[src/rtl/mac_ctrl_pkg.sv]
// mac_ctrl_pkg: shared state encoding and default widths for the dot-product sequencer
package mac_ctrl_pkg;
   localparam int DEF_DATA_WIDTH = 16;
   localparam int DEF_WEIGHT_WIDTH = 8;
   localparam int DEF_ACCUM_WIDTH = 32;
   localparam int DEF_ADDR_WIDTH = 8;
   localparam int DEF_LEN_WIDTH = 8;
   localparam int READ_LATENCY = 1;
   typedef enum logic [2:0] {IDLE, RUN, WAIT, CAPTURE, OUTPUT} ctrl_state_t;
endpackage

[src/rtl/mac_addr_gen.sv]
// mac_addr_gen: latches request bases/length, walks the element index and forms wrapping read addresses
module mac_addr_gen
   import mac_ctrl_pkg::*;
#(
   parameter int ADDR_WIDTH = DEF_ADDR_WIDTH,
   parameter int LEN_WIDTH = DEF_LEN_WIDTH
) (
   input  logic                  clk,
   input  logic                  rst,
   input  logic                  load,
   input  logic                  adv,
   input  logic [LEN_WIDTH-1:0]  vec_len,
   input  logic [ADDR_WIDTH-1:0] data_base,
   input  logic [ADDR_WIDTH-1:0] weight_base,
   output logic [ADDR_WIDTH-1:0] data_addr,
   output logic [ADDR_WIDTH-1:0] weight_addr,
   output logic                  first,
   output logic                  last
);
   logic [LEN_WIDTH-1:0] len, idx;
   logic [ADDR_WIDTH-1:0] dbase, wbase;
   // capture the request on load, then advance one element per issued read
   always_ff @(posedge clk or posedge rst) begin
      if (rst) begin
         len <= '0;
         idx <= '0;
         dbase <= '0;
         wbase <= '0;
      end else if (load) begin
         len <= vec_len;
         idx <= '0;
         dbase <= data_base;
         wbase <= weight_base;
      end else if (adv) begin
         idx <= idx + 1'b1;
      end
   end
   assign data_addr = dbase + ADDR_WIDTH'(idx);
   assign weight_addr = wbase + ADDR_WIDTH'(idx);
   assign first = idx == '0;
   assign last = idx == len - 1'b1;
endmodule

[src/rtl/mac_dot_ctrl.sv]
// mac_dot_ctrl: sequences operand reads into an external MAC and returns one dot product per request
module mac_dot_ctrl
   import mac_ctrl_pkg::*;
#(
   parameter int DATA_WIDTH = DEF_DATA_WIDTH,
   parameter int WEIGHT_WIDTH = DEF_WEIGHT_WIDTH,
   parameter int ACCUM_WIDTH = DEF_ACCUM_WIDTH,
   parameter int ADDR_WIDTH = DEF_ADDR_WIDTH,
   parameter int LEN_WIDTH = DEF_LEN_WIDTH
) (
   input  logic                    clk,
   input  logic                    rst,
   input  logic                    start,
   input  logic [LEN_WIDTH-1:0]    vec_len,
   input  logic [ADDR_WIDTH-1:0]   data_base,
   input  logic [ADDR_WIDTH-1:0]   weight_base,
   output logic                    busy,
   output logic                    data_rd_en,
   output logic [ADDR_WIDTH-1:0]   data_rd_addr,
   input  logic [DATA_WIDTH-1:0]   data_rd_data,
   output logic                    weight_rd_en,
   output logic [ADDR_WIDTH-1:0]   weight_rd_addr,
   input  logic [WEIGHT_WIDTH-1:0] weight_rd_data,
   output logic                    mac_enable,
   output logic                    mac_clear_accum,
   output logic [DATA_WIDTH-1:0]   mac_data,
   output logic [WEIGHT_WIDTH-1:0] mac_weight,
   input  logic [ACCUM_WIDTH-1:0]  mac_accum,
   output logic [ACCUM_WIDTH-1:0]  result,
   output logic                    result_valid,
   input  logic                    result_ready,
   output logic                    zero_len
);
   ctrl_state_t state;
   logic load, adv, first, last;
   assign load = state == IDLE && start;
   assign adv = state == RUN;
   mac_addr_gen #(.ADDR_WIDTH(ADDR_WIDTH), .LEN_WIDTH(LEN_WIDTH)) u_addr (
      .clk(clk),
      .rst(rst),
      .load(load),
      .adv(adv),
      .vec_len(vec_len),
      .data_base(data_base),
      .weight_base(weight_base),
      .data_addr(data_rd_addr),
      .weight_addr(weight_rd_addr),
      .first(first),
      .last(last)
   );
   assign busy = state != IDLE;
   assign data_rd_en = adv;
   assign weight_rd_en = adv;
   // operands are forced to zero whenever the MAC is not consuming them
   assign mac_data = mac_enable ? data_rd_data : '0;
   assign mac_weight = mac_enable ? weight_rd_data : '0;
   // control FSM plus the one-cycle MAC drive that lines up with the read data return
   always_ff @(posedge clk or posedge rst) begin
      if (rst) begin
         state <= IDLE;
         result <= '0;
         result_valid <= 1'b0;
         zero_len <= 1'b0;
         mac_enable <= 1'b0;
         mac_clear_accum <= 1'b0;
      end else begin
         mac_enable <= adv;
         mac_clear_accum <= adv && first;
         case (state)
            IDLE: if (start) begin
               if (vec_len == '0) begin
                  result <= '0;
                  zero_len <= 1'b1;
                  result_valid <= 1'b1;
                  state <= OUTPUT;
               end else state <= RUN;
            end
            RUN: if (last) state <= WAIT;
            WAIT: state <= CAPTURE;
            CAPTURE: begin
               result <= mac_accum;
               zero_len <= 1'b0;
               result_valid <= 1'b1;
               state <= OUTPUT;
            end
            OUTPUT: if (result_ready) begin
               result_valid <= 1'b0;
               state <= IDLE;
            end
            default: state <= IDLE;
         endcase
      end
   end
endmodule

[config.mk]
export PLATFORM = asap7
export DESIGN_NAME = mac_dot_ctrl
export DESIGN_NICKNAME = d
export VERILOG_FILES = /design/src/rtl/mac_ctrl_pkg.sv /design/src/rtl/mac_addr_gen.sv /design/src/rtl/mac_dot_ctrl.sv
export SDC_FILE = /design/constraint.sdc
export NUM_CORES = 1
export LEC_CHECK = 0
export BUFFER_PORTS_ARGS = -buffer_cell BUFx4_ASAP7_75t_R
export CORE_UTILIZATION = 46
export CORNER = BC
export CTS_BUF_LIST = BUFx16f_ASAP7_75t_R
export DETAILED_ROUTE_END_ITERATION = 10
export PLACE_DENSITY = 0.87
export SLEW_MARGIN = 20
export SYNTH_ARGS = -nofsm -noshare
export SYNTH_HDL_FRONTEND = slang
export SYNTH_SLANG_ARGS = --single-unit
[constraint.sdc]
# times in ps, capacitances in fF
create_clock -name clk -period 265 [get_ports clk]
set_clock_uncertainty 5 [all_clocks]
set_input_delay 13.25 -clock clk [delete_from_list [all_inputs] [get_ports clk]]
set_output_delay 13.25 -clock clk [all_outputs]
set_load 5 [all_outputs]
==> results of run 1 <==
sequential cells by signal (all words and copies together), names as in the netlist, 3 cells and up:
name,flops
result,32
state,3
u_addr.wbase,8
u_addr.len,8
u_addr.dbase,8
u_addr.idx,8
repair_timing:
| action | 4_1_cts | 5_1_grt |
|---|---|---|
| endpoints found under the setup margin | 6 | 7 |
| hold buffers | 57 | 0 |
| gates resized for setup | 5 | 1 |
| hold endpoints to repair | 57 | 0 |
| pin swaps | 1 | 0 |
| setup buffers | 2 | 1 |
metrics by stage:
step	cell area, um2	power [mW]	util	hold WS (ps)	std cells
after global placement	79.04	2.600	0.6418	29.22	692
after CTS	86.81	3.181	0.7049	1.431	766
after floorplan	60.61	2.056	-	12.00	455
after global routing	86.91	3.270	0.7058	1.277	767
after detailed placement	79.04	2.621	0.6418	29.33	692
final	86.91	3.184	0.7058	1.640	767
critical path: cells and delay by family, from the launching register on:
family / cells / cell delay, ps
xor+xnor: 2 / 53
fa+ha+maj: 5 / 111
buf+inv: 3 / 34
flops: 1 / 45
logic make-up (layout without fill, tap and decap cells):
logic type,Yosys count,count (layout),share of synthesized area
buf+inv,87,317,0.08350
fa+ha+maj,15,15,0.04188
other cells,1,71,0.0007614
flops,71,71,0.4685
xor+xnor,29,29,0.08122
simple gates,91,91,0.1431
compound gates,91,91,0.1810
power by group through the flow:
stage               sequential, mW  clock [mW]  combinational, mW
finish                       0.667       0.502               2.01
global route                 0.675       0.518               2.08
CTS                          0.666       0.505               2.01
detailed placement           0.671           0               1.95
global placement             0.668           0               1.93
floorplan                    0.666           0               1.39
cell usage in the layout (no fill, tap or decap), types with 18 or more instances in the layout:
master,n
TIEHIx1,71
BUFx4,158
INVx1,60
AND2x2,28
AO22x1,32
NAND2x1,31
BUFx3,18
XNOR2x2,19
DFFASRHQNx1,71
OA21x2,30
BUFx2,57
layout make-up:
class,count,area (um2),area share
clock buffers,9,2.887,0.03322
clock inverters,6,0.4520,0.005200
inverters,63,2.799,0.03221
multi-input cells,226,25.69,0.2956
flip-flops and latches,71,26.91,0.3097
well taps,82,2.391,0.02751
tie cells,71,3.106,0.03573
repair buffers,239,22.67,0.2609
path summary, 6_finish.rpt:
| path | startpoint | end | slack [ps] | depth (start not counted) |
|---|---|---|---|---|
| setup / recovery | u_addr.idx[1]$_DFFE_PP0P_ | weight_rd_addr[6] | -34 | 10 |
| hold reg to reg | zero_len$_DFFE_PP0P_ | zero_len$_DFFE_PP0P_ | 37 | 1 |
| min in group clk | mac_accum[3] | result[3]$_DFFE_PP0P_ | 2 | 3 |
| setup reg to reg | state[2]$_DFFE_PP0P_ | u_addr.idx[7]$_DFFE_PP0P_ | 24 | 5 |
| max in group asynchronous | rst | u_addr.len[1]$_DFFE_PP0P_ | 183 | 3 |
| hold / removal | rst | result[16]$_DFFE_PP0P_ | 2 | 2 |
metal layers:
layer | vias up | share of wire
M1 | 1761 | -
M2 | 2490 | 0.34
M3 | 331 | 0.50
M4 | 94 | 0.10
M5 | 0 | 0.057
M6 | 0 | 0
M7 | - | 0
==> summary.txt, run 1 <==
Status
  – Outcome: finished with violations
  – Failing checks: setup timing

Logic synthesis
  – Yosys reg bits: 71
  – Post-synth top area cell: DFFASRHQNx1
  – Syn. warnings: 1
  – Post-synth ARST share: 1.000
  – Sequential area share after synthesis: 0.4685
  – Most numerous cell in the Yosys netlist: DFFASRHQNx1
  – Post-synthesis cell count: 385
  – Yosys top cell area share: 0.4685
  – Top cells by instance count after synthesis: DFFASRHQNx1 (71), INVx1 (63), AO22x1 (32)
  – Synthesized cell area: 57.45 um2
  – Area contributors post-synth: DFFASRHQNx1 (47%), AO22x1 (7.3%), OA21x2 (5.3%)
  – Distinct cells, synth: 32
  – Prevailing post-synth register cell: DFFASRHQNx1
  – Synthesized area per cell: 0.1492 um2

Finish
  – Synthesis-to-layout area growth: 51.29%
  – Fraction of layout cells with a size suffix above 1: 0.5343
  – N_diodes: 0
  – Final net count: 771
  – Fillers: 555

Place
  – Dpl ws: 0.8679 ps
  – I/O Buffers: 162
  – Global placer's final weighted congestion: 0.5391
  – Dpl hpwl: 1004 um

Timing
  – Final setup TNS: -155.3 ps
  – Final min period: 299.2 ps
  – Max-slew violations: 0
  – Slew margin rel.: 0.6350
  – Final Cycle Share: 1.129
  – Worst-margin pin slew: 116.8 ps
  – Final setup violation count: 6
  – Setup repair after global routing missed its margin: true
  – PnR worst setup slack: -34.19 ps
  – Final hold vios: 0
  – FMAX: 3.342 GHz

Die
  – Die area: 173.6 um2
  – Initial core utilization: 0.4665
  – Core area: 123.1 um2
  – # rows: 41
  – Die span in y: 13.18 um
  – Boundary pin count: 163
  – Die span in x: 13.18 um

Routing
  – Drt first pass iters: 3
  – Vias/cell: 6.096
  – DRC viols: 0
  – WL M4: 139 um
  – Total Wirelength: 1370 um
  – M2 WL: 470 um
  – Routed vias: 4,676
  – Initial DRC Count: 67
  – ANT nets after route: 0
  – WL M3: 682 um
  – Avg WL per Cell: 1.786 um

Clocking
  – Clk Latency, worst-skew pair: 37 ps
  – Clk slew on worst S/H paths: 8 ps
  – Longest Clk Path Bufs: 2
  – Clk root buf: BUFx16f
  – # clock sinks: 71
  – CTS tree: built
  – CTS buffer count: 9
  – H-tree Lvls: 3

Power and ir drop
  – PwrDens: 36,630 nW/um2
  – Leak: 50.99 nW
  – Net switching power: 1.234 mW
  – Combinational share of power: 0.633
  – Peak VDD IR: 21,480 uV
  – Seq pwr share: 0.210
  – Sw Share: 0.3877
  – Int Power: 1.949 mW
  – Clock share of power: 0.158

Setup path
  – CP max-delay cell: DFFASRHQNx1
  – Crit-path max FO: 3
  – Most frequent CP cell: FAx1
  – Worst path cell trace: INVx2 > FAx1 > MAJx2 > MAJx2 > INVx2 > FAx1 > FAx1 > XNOR2x2 > XNOR2x2 > BUFx6f
  – Worst EP arrival: 281 ps
  – Startpoint Class: flip-flop
  – Critical path endpoint category: primary output
  – Worst EP required: 247 ps
  – Critical path type: reg2out
  – Max incr delay on CP: 45 ps

Global route
  – Pin count of the biggest net entering global routing: 51
  – Total grt overflow: 0
  – GRT Total Usage: 0.09799
  – Grt M3 use: 0.2021
  – Busiest layer in global routing: M2
  – M2 global-route usage: 0.2067
  – Vias in the first global route: 4,544
  – GR Layer Usage M4: 0.03270
  – Global-route wire length before repair: 2224 um

Min path
  – Hold Path Class: in2async

Run
  – Max Cap Violations: 0
Note: power is estimated with default switching activity, not from simulation.
==> run 2: changes to the inputs <==
--- a/config.mk
+++ b/config.mk
@@ -5,7 +5,7 @@
 export SDC_FILE = /design/constraint.sdc
 export NUM_CORES = 1
 export LEC_CHECK = 0
-export BUFFER_PORTS_ARGS = -buffer_cell BUFx4_ASAP7_75t_R
+export BUFFER_PORTS_ARGS = -buffer_cell BUFx2_ASAP7_75t_R
 export CORE_UTILIZATION = 46
 export CORNER = BC
 export CTS_BUF_LIST = BUFx16f_ASAP7_75t_R
==> summary.txt, run 2 (synthesis results as in run 1) <==
Status
  – Outcome: finished with violations (unchanged)
  – Failing checks: setup timing (unchanged)

Global route
  – Total grt overflow: 0 (unchanged)
  – Grt M3 use: 0.2150 (was 0.2021)
  – M2 global-route usage: 0.2153 (was 0.2067)
  – Vias in the first global route: 4,865 (was 4,544)
  – Busiest layer in global routing: M2 (unchanged)
  – GRT Total Usage: 0.1039 (was 0.09799)
  – Global-route wire length before repair: 2346 um (was 2224 um)
  – GR Layer Usage M4: 0.03339 (was 0.03270)
  – Pin count of the biggest net entering global routing: 51 (unchanged)

Clocking
  – # clock sinks: 71 (unchanged)
  – CTS buffer count: 9 (unchanged)
  – Clk root buf: BUFx16f (unchanged)
  – H-tree Lvls: 3 (unchanged)
  – Clk Latency, worst-skew pair: 37 ps (about the same)
  – Clk slew on worst S/H paths: 8 ps (about the same)
  – Longest Clk Path Bufs: 2 (unchanged)
  – CTS tree: built (unchanged)

Setup path
  – Crit-path max FO: 11 (was 3)
  – Worst EP required: 247 ps (about the same)
  – Worst path cell trace: BUFx3 > OA22x2 > OR2x2 > MAJx2 > INVx1 > FAx1 > MAJx2 > MAJx2 > XNOR2x2 > BUFx2 (was INVx2 > FAx1 > MAJx2 > MAJx2 > INVx2 > FAx1 > FAx1 > XNOR2x2 > XNOR2x2 > BUFx6f)
  – Worst EP arrival: 279 ps (was 281 ps)
  – Max incr delay on CP: 44 ps (was 45 ps)
  – Critical path type: reg2out (unchanged)
  – Startpoint Class: flip-flop (unchanged)
  – Critical path endpoint category: primary output (unchanged)
  – CP max-delay cell: DFFASRHQNx1 (unchanged)
  – Most frequent CP cell: MAJx2 (was FAx1)

Finish
  – Seq. cell area: 26.91 um2 (unchanged)
  – Fraction of layout cells with a size suffix above 1: 0.5664 (was 0.5343)
  – Multi-input logic area: 25.69 um2 (unchanged)
  – Most frequent cells in the layout: BUFx2 (270), DFFASRHQNx1 (71), TIEHIx1 (71), INVx1 (61), AO22x1 (32) (was BUFx4 (158), DFFASRHQNx1 (71), TIEHIx1 (71), INVx1 (60), BUFx2 (57))
  – Most common cell after layout, fill and taps aside: BUFx2 (was BUFx4)
  – Final net count: 823 (was 771)
  – N_diodes: 0 (unchanged)
  – Synthesis-to-layout area growth: 49.77% (was 51.29%)
  – Reg with most FFs: result (unchanged)
  – Post-route insts no fill: 820 (was 767)
  – Number of flip-flops in the largest register: 32 (unchanged)
  – Fillers: 553 (was 555)

Routing
  – Vias/cell: 6.112 (was 6.096)
  – Total Wirelength: 1467 um (was 1370 um)
  – Avg WL per Cell: 1.789 um (was 1.786 um)
  – Initial DRC Count: 119 (was 67)
  – Routed vias: 5,012 (was 4,676)
  – ANT nets after route: 0 (unchanged)
  – DRC viols: 0 (unchanged)
  – Drt first pass iters: 4 (was 3)

Timing
  – Slew margin rel.: 0.6062 (was 0.6350)
  – Final Cycle Share: 1.123 (was 1.129)
  – Worst-margin pin slew: 126.0 ps (was 116.8 ps)
  – Final hold vios: 0 (unchanged)
  – Max-slew violations: 0 (unchanged)
  – FMAX: 3.360 GHz (was 3.342 GHz)
  – PnR worst setup slack: -32.59 ps (was -34.19 ps)
  – Final setup violation count: 6 (unchanged)
  – Setup repair after global routing missed its margin: true (unchanged)
  – Hold Worst Slack: 1.723 ps (was 1.640 ps)
  – Final min period: 297.6 ps (was 299.2 ps)

Place
  – I/O Buffers: 162 (unchanged)
  – Dpl hpwl: 1001 um (was 1004 um)
  – Global placer's final weighted congestion: 0.5442 (was 0.5391)
  – DP Cell Count: 690 (was 692)

Power and ir drop
  – Peak VDD IR: 16,020 uV (was 21,480 uV)
  – PwrDens: 35,480 nW/um2 (was 36,630 nW/um2)
  – Leak: 47.60 nW (was 50.99 nW)

Die
  – Initial core utilization: 0.4665 (unchanged)
  – Boundary pin count: 163 (unchanged)
  – Core area: 123.1 um2 (unchanged)
  – # rows: 41 (unchanged)
  – Die span in x: 13.18 um (unchanged)
  – Die span in y: 13.18 um (unchanged)
  – Die area: 173.6 um2 (unchanged)

Min path
  – Hold Path Class: in2reg (was in2async)

Run
  – Max Cap Violations: 0 (unchanged)
[run 2: cell types whose count changed in the layout (fill, tap and decap cells not counted), sizes merged]
cell,delta
INV,+1
BUF,+52
[run 2: report_power, final]
part / internal [mW] / switching [mW] / total (mW)
clock network: 0.319 / 0.189 / 0.508
logic: 0.934 / 0.940 / 1.87
registers: 0.545 / 0.125 / 0.670
[run 2: layer usage]
layer	vias to the layer above	wire length [um]
M7	-	0
M4	100	161
M6	0	0
M1	1868	-
M5	0	89
M3	414	739
M2	2630	477
[run 2: worst max-delay path, delay by kind of cell (launching register included)]
family / cells / cell delay [ps]
buf+inv: 3 / 53
xor+xnor: 1 / 21
compound gates: 1 / 23
flops: 1 / 44
fa+ha+maj: 4 / 84
simple gates: 1 / 18
[run 2: per-stage QoR]
| stage | power, mW | util | setup TNS, ps | setup WS (ps) | instance area, um2 |
|---|---|---|---|---|---|
| after floorplan | 2.056 | - | -23.27 | -17.96 | 60.61 |
| after global placement | 2.424 | 0.6021 | 0 | 4.319 | 74.14 |
| after detailed placement | 2.447 | 0.6021 | 0 | 0.6640 | 74.14 |
| after CTS | 3.024 | 0.6965 | -135.9 | -32.68 | 85.77 |
| after global routing | 3.129 | 0.6987 | -191.4 | -41.67 | 86.04 |
| final | 3.052 | 0.6987 | -139.9 | -32.59 | 86.04 |
[run 2: cell type report]
type                            instances  share of cell area
Timing Repair Buffer                  291              0.2528
Clock inverter                          7            0.005762
Sequential cell                        71              0.3128
Tap cell                               82             0.02779
Tie cell                               71             0.03610
Inverter                               63             0.03254
Clock buffer                            9             0.03355
Multi-Input combinational cell        226              0.2986
[run 2: repair_timing]
item / 4_1_cts / 5_1_grt
setup endpoints to repair: 6 / 8
endpoints found under the hold margin: 57 / 4
setup buffers: 0 / 2
cloned: 0 / 0
gates resized for setup: 7 / 1
pin swaps: 1 / 0
hold buffers: 111 / 1
[run 2: path summary, 6_finish.rpt]
path                       slack [ps]                     endpoint  cells past startpoint                       from
min in group asynchronous           9  u_addr.dbase[2]$_DFFE_PP0P_                      3                        rst
max reg2reg                        21    u_addr.idx[6]$_DFFE_PP0P_                      8  u_addr.idx[1]$_DFFE_PP0P_
max                               -33              data_rd_addr[6]                     10  u_addr.idx[0]$_DFFE_PP0P_
max in group asynchronous         180        result[4]$_DFFE_PP0P_                      4                        rst
min reg2reg                        36         zero_len$_DFFE_PP0P_                      1       zero_len$_DFFE_PP0P_
min                                 2         state[2]$_DFFE_PP0P_                      4               result_ready
==> run 3: changes to the inputs <==
--- a/config.mk
+++ b/config.mk
@@ -6,12 +6,13 @@
 export NUM_CORES = 1
 export LEC_CHECK = 0
 export BUFFER_PORTS_ARGS = -buffer_cell BUFx2_ASAP7_75t_R
-export CORE_UTILIZATION = 46
+export CORE_UTILIZATION = 47
 export CORNER = BC
-export CTS_BUF_LIST = BUFx16f_ASAP7_75t_R
 export DETAILED_ROUTE_END_ITERATION = 10
-export PLACE_DENSITY = 0.87
+export PLACE_DENSITY = 0.88
 export SLEW_MARGIN = 20
 export SYNTH_ARGS = -nofsm -noshare
 export SYNTH_HDL_FRONTEND = slang
+export SYNTH_HIERARCHICAL = 1
+export SYNTH_MINIMUM_KEEP_SIZE = 0
 export SYNTH_SLANG_ARGS = --single-unit
==> summary.txt, run 3 <==
Min path
  – Hold Path Class: in2reg (unchanged)
  – Hold path start: result_ready (unchanged)
  – Cell count of the worst hold path: 5 (was 4)
  – Worst Hold End: state[2]$_DFFE_PP0P_ (unchanged)

Timing
  – Hold Worst Slack: 4.596 ps (was 1.723 ps)
  – FMAX: 3.098 GHz (was 3.360 GHz)
  – Final hold vios: 0 (unchanged)
  – Final setup TNS: -261.4 ps (was -139.9 ps)
  – Final min period: 322.8 ps (was 297.6 ps)
  – Slew margin rel.: 0.3678 (was 0.6062)
  – Final setup violation count: 9 (was 6)
  – Max-slew violations: 0 (unchanged)
  – Worst-margin pin slew: 202.3 ps (was 126.0 ps)
  – Final Cycle Share: 1.218 (was 1.123)
  – PnR worst setup slack: -57.80 ps (was -32.59 ps)
  – Setup repair after global routing missed its margin: true (unchanged)

Clocking
  – Longest Clk Path Bufs: 2 (unchanged)
  – Clk Latency, worst-skew pair: 48 ps (was 37 ps)
  – CTS tree: built (unchanged)
  – CTS buffer count: 9 (unchanged)
  – # clock sinks: 71 (unchanged)
  – Clk slew on worst S/H paths: 20 ps (was 8 ps)
  – H-tree Lvls: 3 (unchanged)
  – Clk root buf: BUFx4 (was BUFx16f)

Place
  – DP Cell Count: 692 (was 690)
  – I/O Buffers: 162 (unchanged)
  – Global placer's final weighted congestion: 0.5536 (was 0.5442)
  – Placement-stage cell area: 75.38 um2 (was 74.14 um2)
  – Dpl hpwl: 989.1 um (was 1001 um)
  – Dpl ws: -0.9830 ps (was 0.6640 ps)

Setup path
  – Critical path endpoint category: primary output (unchanged)
  – Worst EP required: 247 ps (about the same)
  – Worst EP arrival: 305 ps (was 279 ps)
  – RR Startpoint: state[0]$_DFFE_PP0P_ (was u_addr.idx[1]$_DFFE_PP0P_)
  – Startpoint Class: flip-flop (unchanged)
  – Worst R2R End: u_addr/idx[7]$_DFFE_PP0P_ (was u_addr.idx[6]$_DFFE_PP0P_)
  – Critical path type: reg2out (unchanged)
  – Register-to-register setup slack: 17 ps (was 21 ps)
  – Worst r2r path cells: 7 (was 8)
  – Crit-path max FO: 3 (was 11)

Logic synthesis
  – Most numerous cell in the Yosys netlist: DFFASRHQNx1 (unchanged)
  – Syn. warnings: 33 (was 1)
  – Top cells by instance count after synthesis: DFFASRHQNx1 (71), INVx1 (59), AO22x2 (30) (was DFFASRHQNx1 (71), INVx1 (63), AO22x1 (32))
  – Yosys top cell area share: 0.4603 (was 0.4685)
  – Sequential area share after synthesis: 0.4603 (was 0.4685)
  – Prevailing post-synth register cell: DFFASRHQNx1 (unchanged)
  – Post-synthesis cell count: 378 (was 385)
  – Area contributors post-synth: DFFASRHQNx1 (46%), AO22x2 (7.5%), XOR2x2 (4.9%) (was DFFASRHQNx1 (47%), AO22x1 (7.3%), OA21x2 (5.3%))
  – Synthesized cell area: 58.47 um2 (was 57.45 um2)
  – Synthesized area per cell: 0.1547 um2 (was 0.1492 um2)
  – Distinct cells, synth: 38 (was 32)
  – Post-synth ARST share: 1.000 (unchanged)
  – Yosys reg bits: 71 (unchanged)
  – Post-synth top area cell: DFFASRHQNx1 (unchanged)

Finish
  – Reg with most FFs: result (unchanged)
  – Fillers: 426 (was 553)
  – Most common cell after layout, fill and taps aside: BUFx2 (unchanged)
  – Synthesis-to-layout area growth: 56.28% (was 49.77%)
  – Fraction of layout cells with a size suffix above 1: 0.6576 (was 0.5664)
  – Final Util: 0.7420 (was 0.6987)
  – N_diodes: 0 (unchanged)
  – Most frequent cells in the layout: BUFx2 (330), DFFASRHQNx1 (71), TIEHIx1 (71), INVx1 (58), AO22x2 (30) (was BUFx2 (270), DFFASRHQNx1 (71), TIEHIx1 (71), INVx1 (61), AO22x1 (32))
  – Post-route cell area: 91.37 um2 (was 86.04 um2)
  – Number of flip-flops in the largest register: 32 (unchanged)
  – Post-route insts no fill: 888 (was 820)
  – Final net count: 889 (was 823)

Die
  – # rows: 41 (unchanged)
  – Initial core utilization: 0.4748 (was 0.4665)
  – Boundary pin count: 163 (unchanged)
  – Die area: 173.0 um2 (was 173.6 um2)
  – Die span in y: 13.15 um (was 13.18 um)
  – Core area: 123.1 um2 (unchanged)
  – Die span in x: 13.15 um (was 13.18 um)

Routing
  – Drt first pass iters: 3 (was 4)
  – Total Wirelength: 1740 um (was 1467 um)
  – WL M4: 229 um (was 161 um)
  – DRC viols: 0 (unchanged)
  – Avg WL per Cell: 1.959 um (was 1.789 um)
  – ANT nets after route: 0 (unchanged)
  – M2 WL: 523 um (was 477 um)
  – Initial DRC Count: 91 (was 119)
  – Routed vias: 5,458 (was 5,012)
  – WL M3: 922 um (was 739 um)
  – Vias/cell: 6.146 (was 6.112)

Global route
  – Pin count of the biggest net entering global routing: 57 (was 51)
  – Total grt overflow: 0 (unchanged)
  – Vias in the first global route: 5,081 (was 4,865)
  – GRT Total Usage: 0.1175 (was 0.1039)
  – Global-route wire length before repair: 2632 um (was 2346 um)

Power and ir drop
  – Leak: 53.11 nW (was 47.60 nW)
  – PwrDens: 33,480 nW/um2 (was 35,480 nW/um2)
  – Total power: 3.059 mW (was 3.052 mW)
  – Peak VDD IR: 12,440 uV (was 16,020 uV)

Status
  – Failing checks: setup timing (unchanged)
  – Outcome: finished with violations (unchanged)

Run
  – Max Cap Violations: 0 (unchanged)
run 3: layout make-up:
type	instances	area, um2	area share
tie	71	3.106	0.03399
tap	82	2.391	0.02617
timing repair buffer	366	27.67	0.3029
multi-input combinational	223	26.40	0.2890
sequential	71	26.91	0.2946
clock inverter	7	1.371	0.01500
inverter	59	2.595	0.02840
clock buffer	9	0.9185	0.01005
run 3: logic make-up (layout without fill, tap and decap cells):
group / Yosys count / after routing / synth area share
and+or+nand+nor: 98 / 98 / 0.1559
adders and majority gates: 20 / 20 / 0.04988
AOI/OAI and AO/OA: 69 / 69 / 0.1464
buffers and inverters: 82 / 441 / 0.08678
other: 2 / 71 / 0.001496
xor gates and xnor gates: 36 / 36 / 0.09925
DFF: 71 / 71 / 0.4603
run 3: worst max path at each step:
stage                                    startpoint                   endpoint  slack [ps]  cells after the start
final                     u_addr/idx[0]$_DFFE_PP0P_            data_rd_addr[7]         -58                     10
after global placement    u_addr/idx[0]$_DFFE_PP0P_            data_rd_addr[7]           2                     10
after global routing      u_addr/idx[0]$_DFFE_PP0P_          weight_rd_addr[7]         -64                     10
after CTS                 u_addr/idx[0]$_DFFE_PP0P_          weight_rd_addr[7]         -51                     10
after floorplan                state[0]$_DFFE_PP0P_  u_addr/idx[7]$_DFFE_PP0P_           6                      7
after detailed placement  u_addr/idx[0]$_DFFE_PP0P_            data_rd_addr[7]          -1                     10
run 3: what timing repair did:
item | CTS | global route
setup buffers | 3 | 2
hold endpoints to repair | 66 | 13
endpoints found under the setup margin | 8 | 10
resized for setup | 19 | 4
hold buffers | 145 | 32
pin swaps | 9 | 13
run 3: layer usage:
metal,track usage,vias to the layer above
M1,-,1984
M2,0.2383,2876
M3,0.2580,520
M4,0.04520,76
M5,0.03132,2
M6,0,0
M7,0,-
run 3: power breakdown:
group          switching, mW  internal (mW)
logic                   1.01           1.10
clock network          0.177          0.104
registers              0.126          0.542
run 3: worst max-delay path, cell delays in order (launching register included):
cell and delay, ps:
DFFASRHQNx1 51, NOR2x1 17, FAx1 25, INVx1 17, FAx1 25, MAJx2 25, MAJx2 20, MAJx2 18
MAJx2 18, XNOR2x2 26, BUFx6f 14
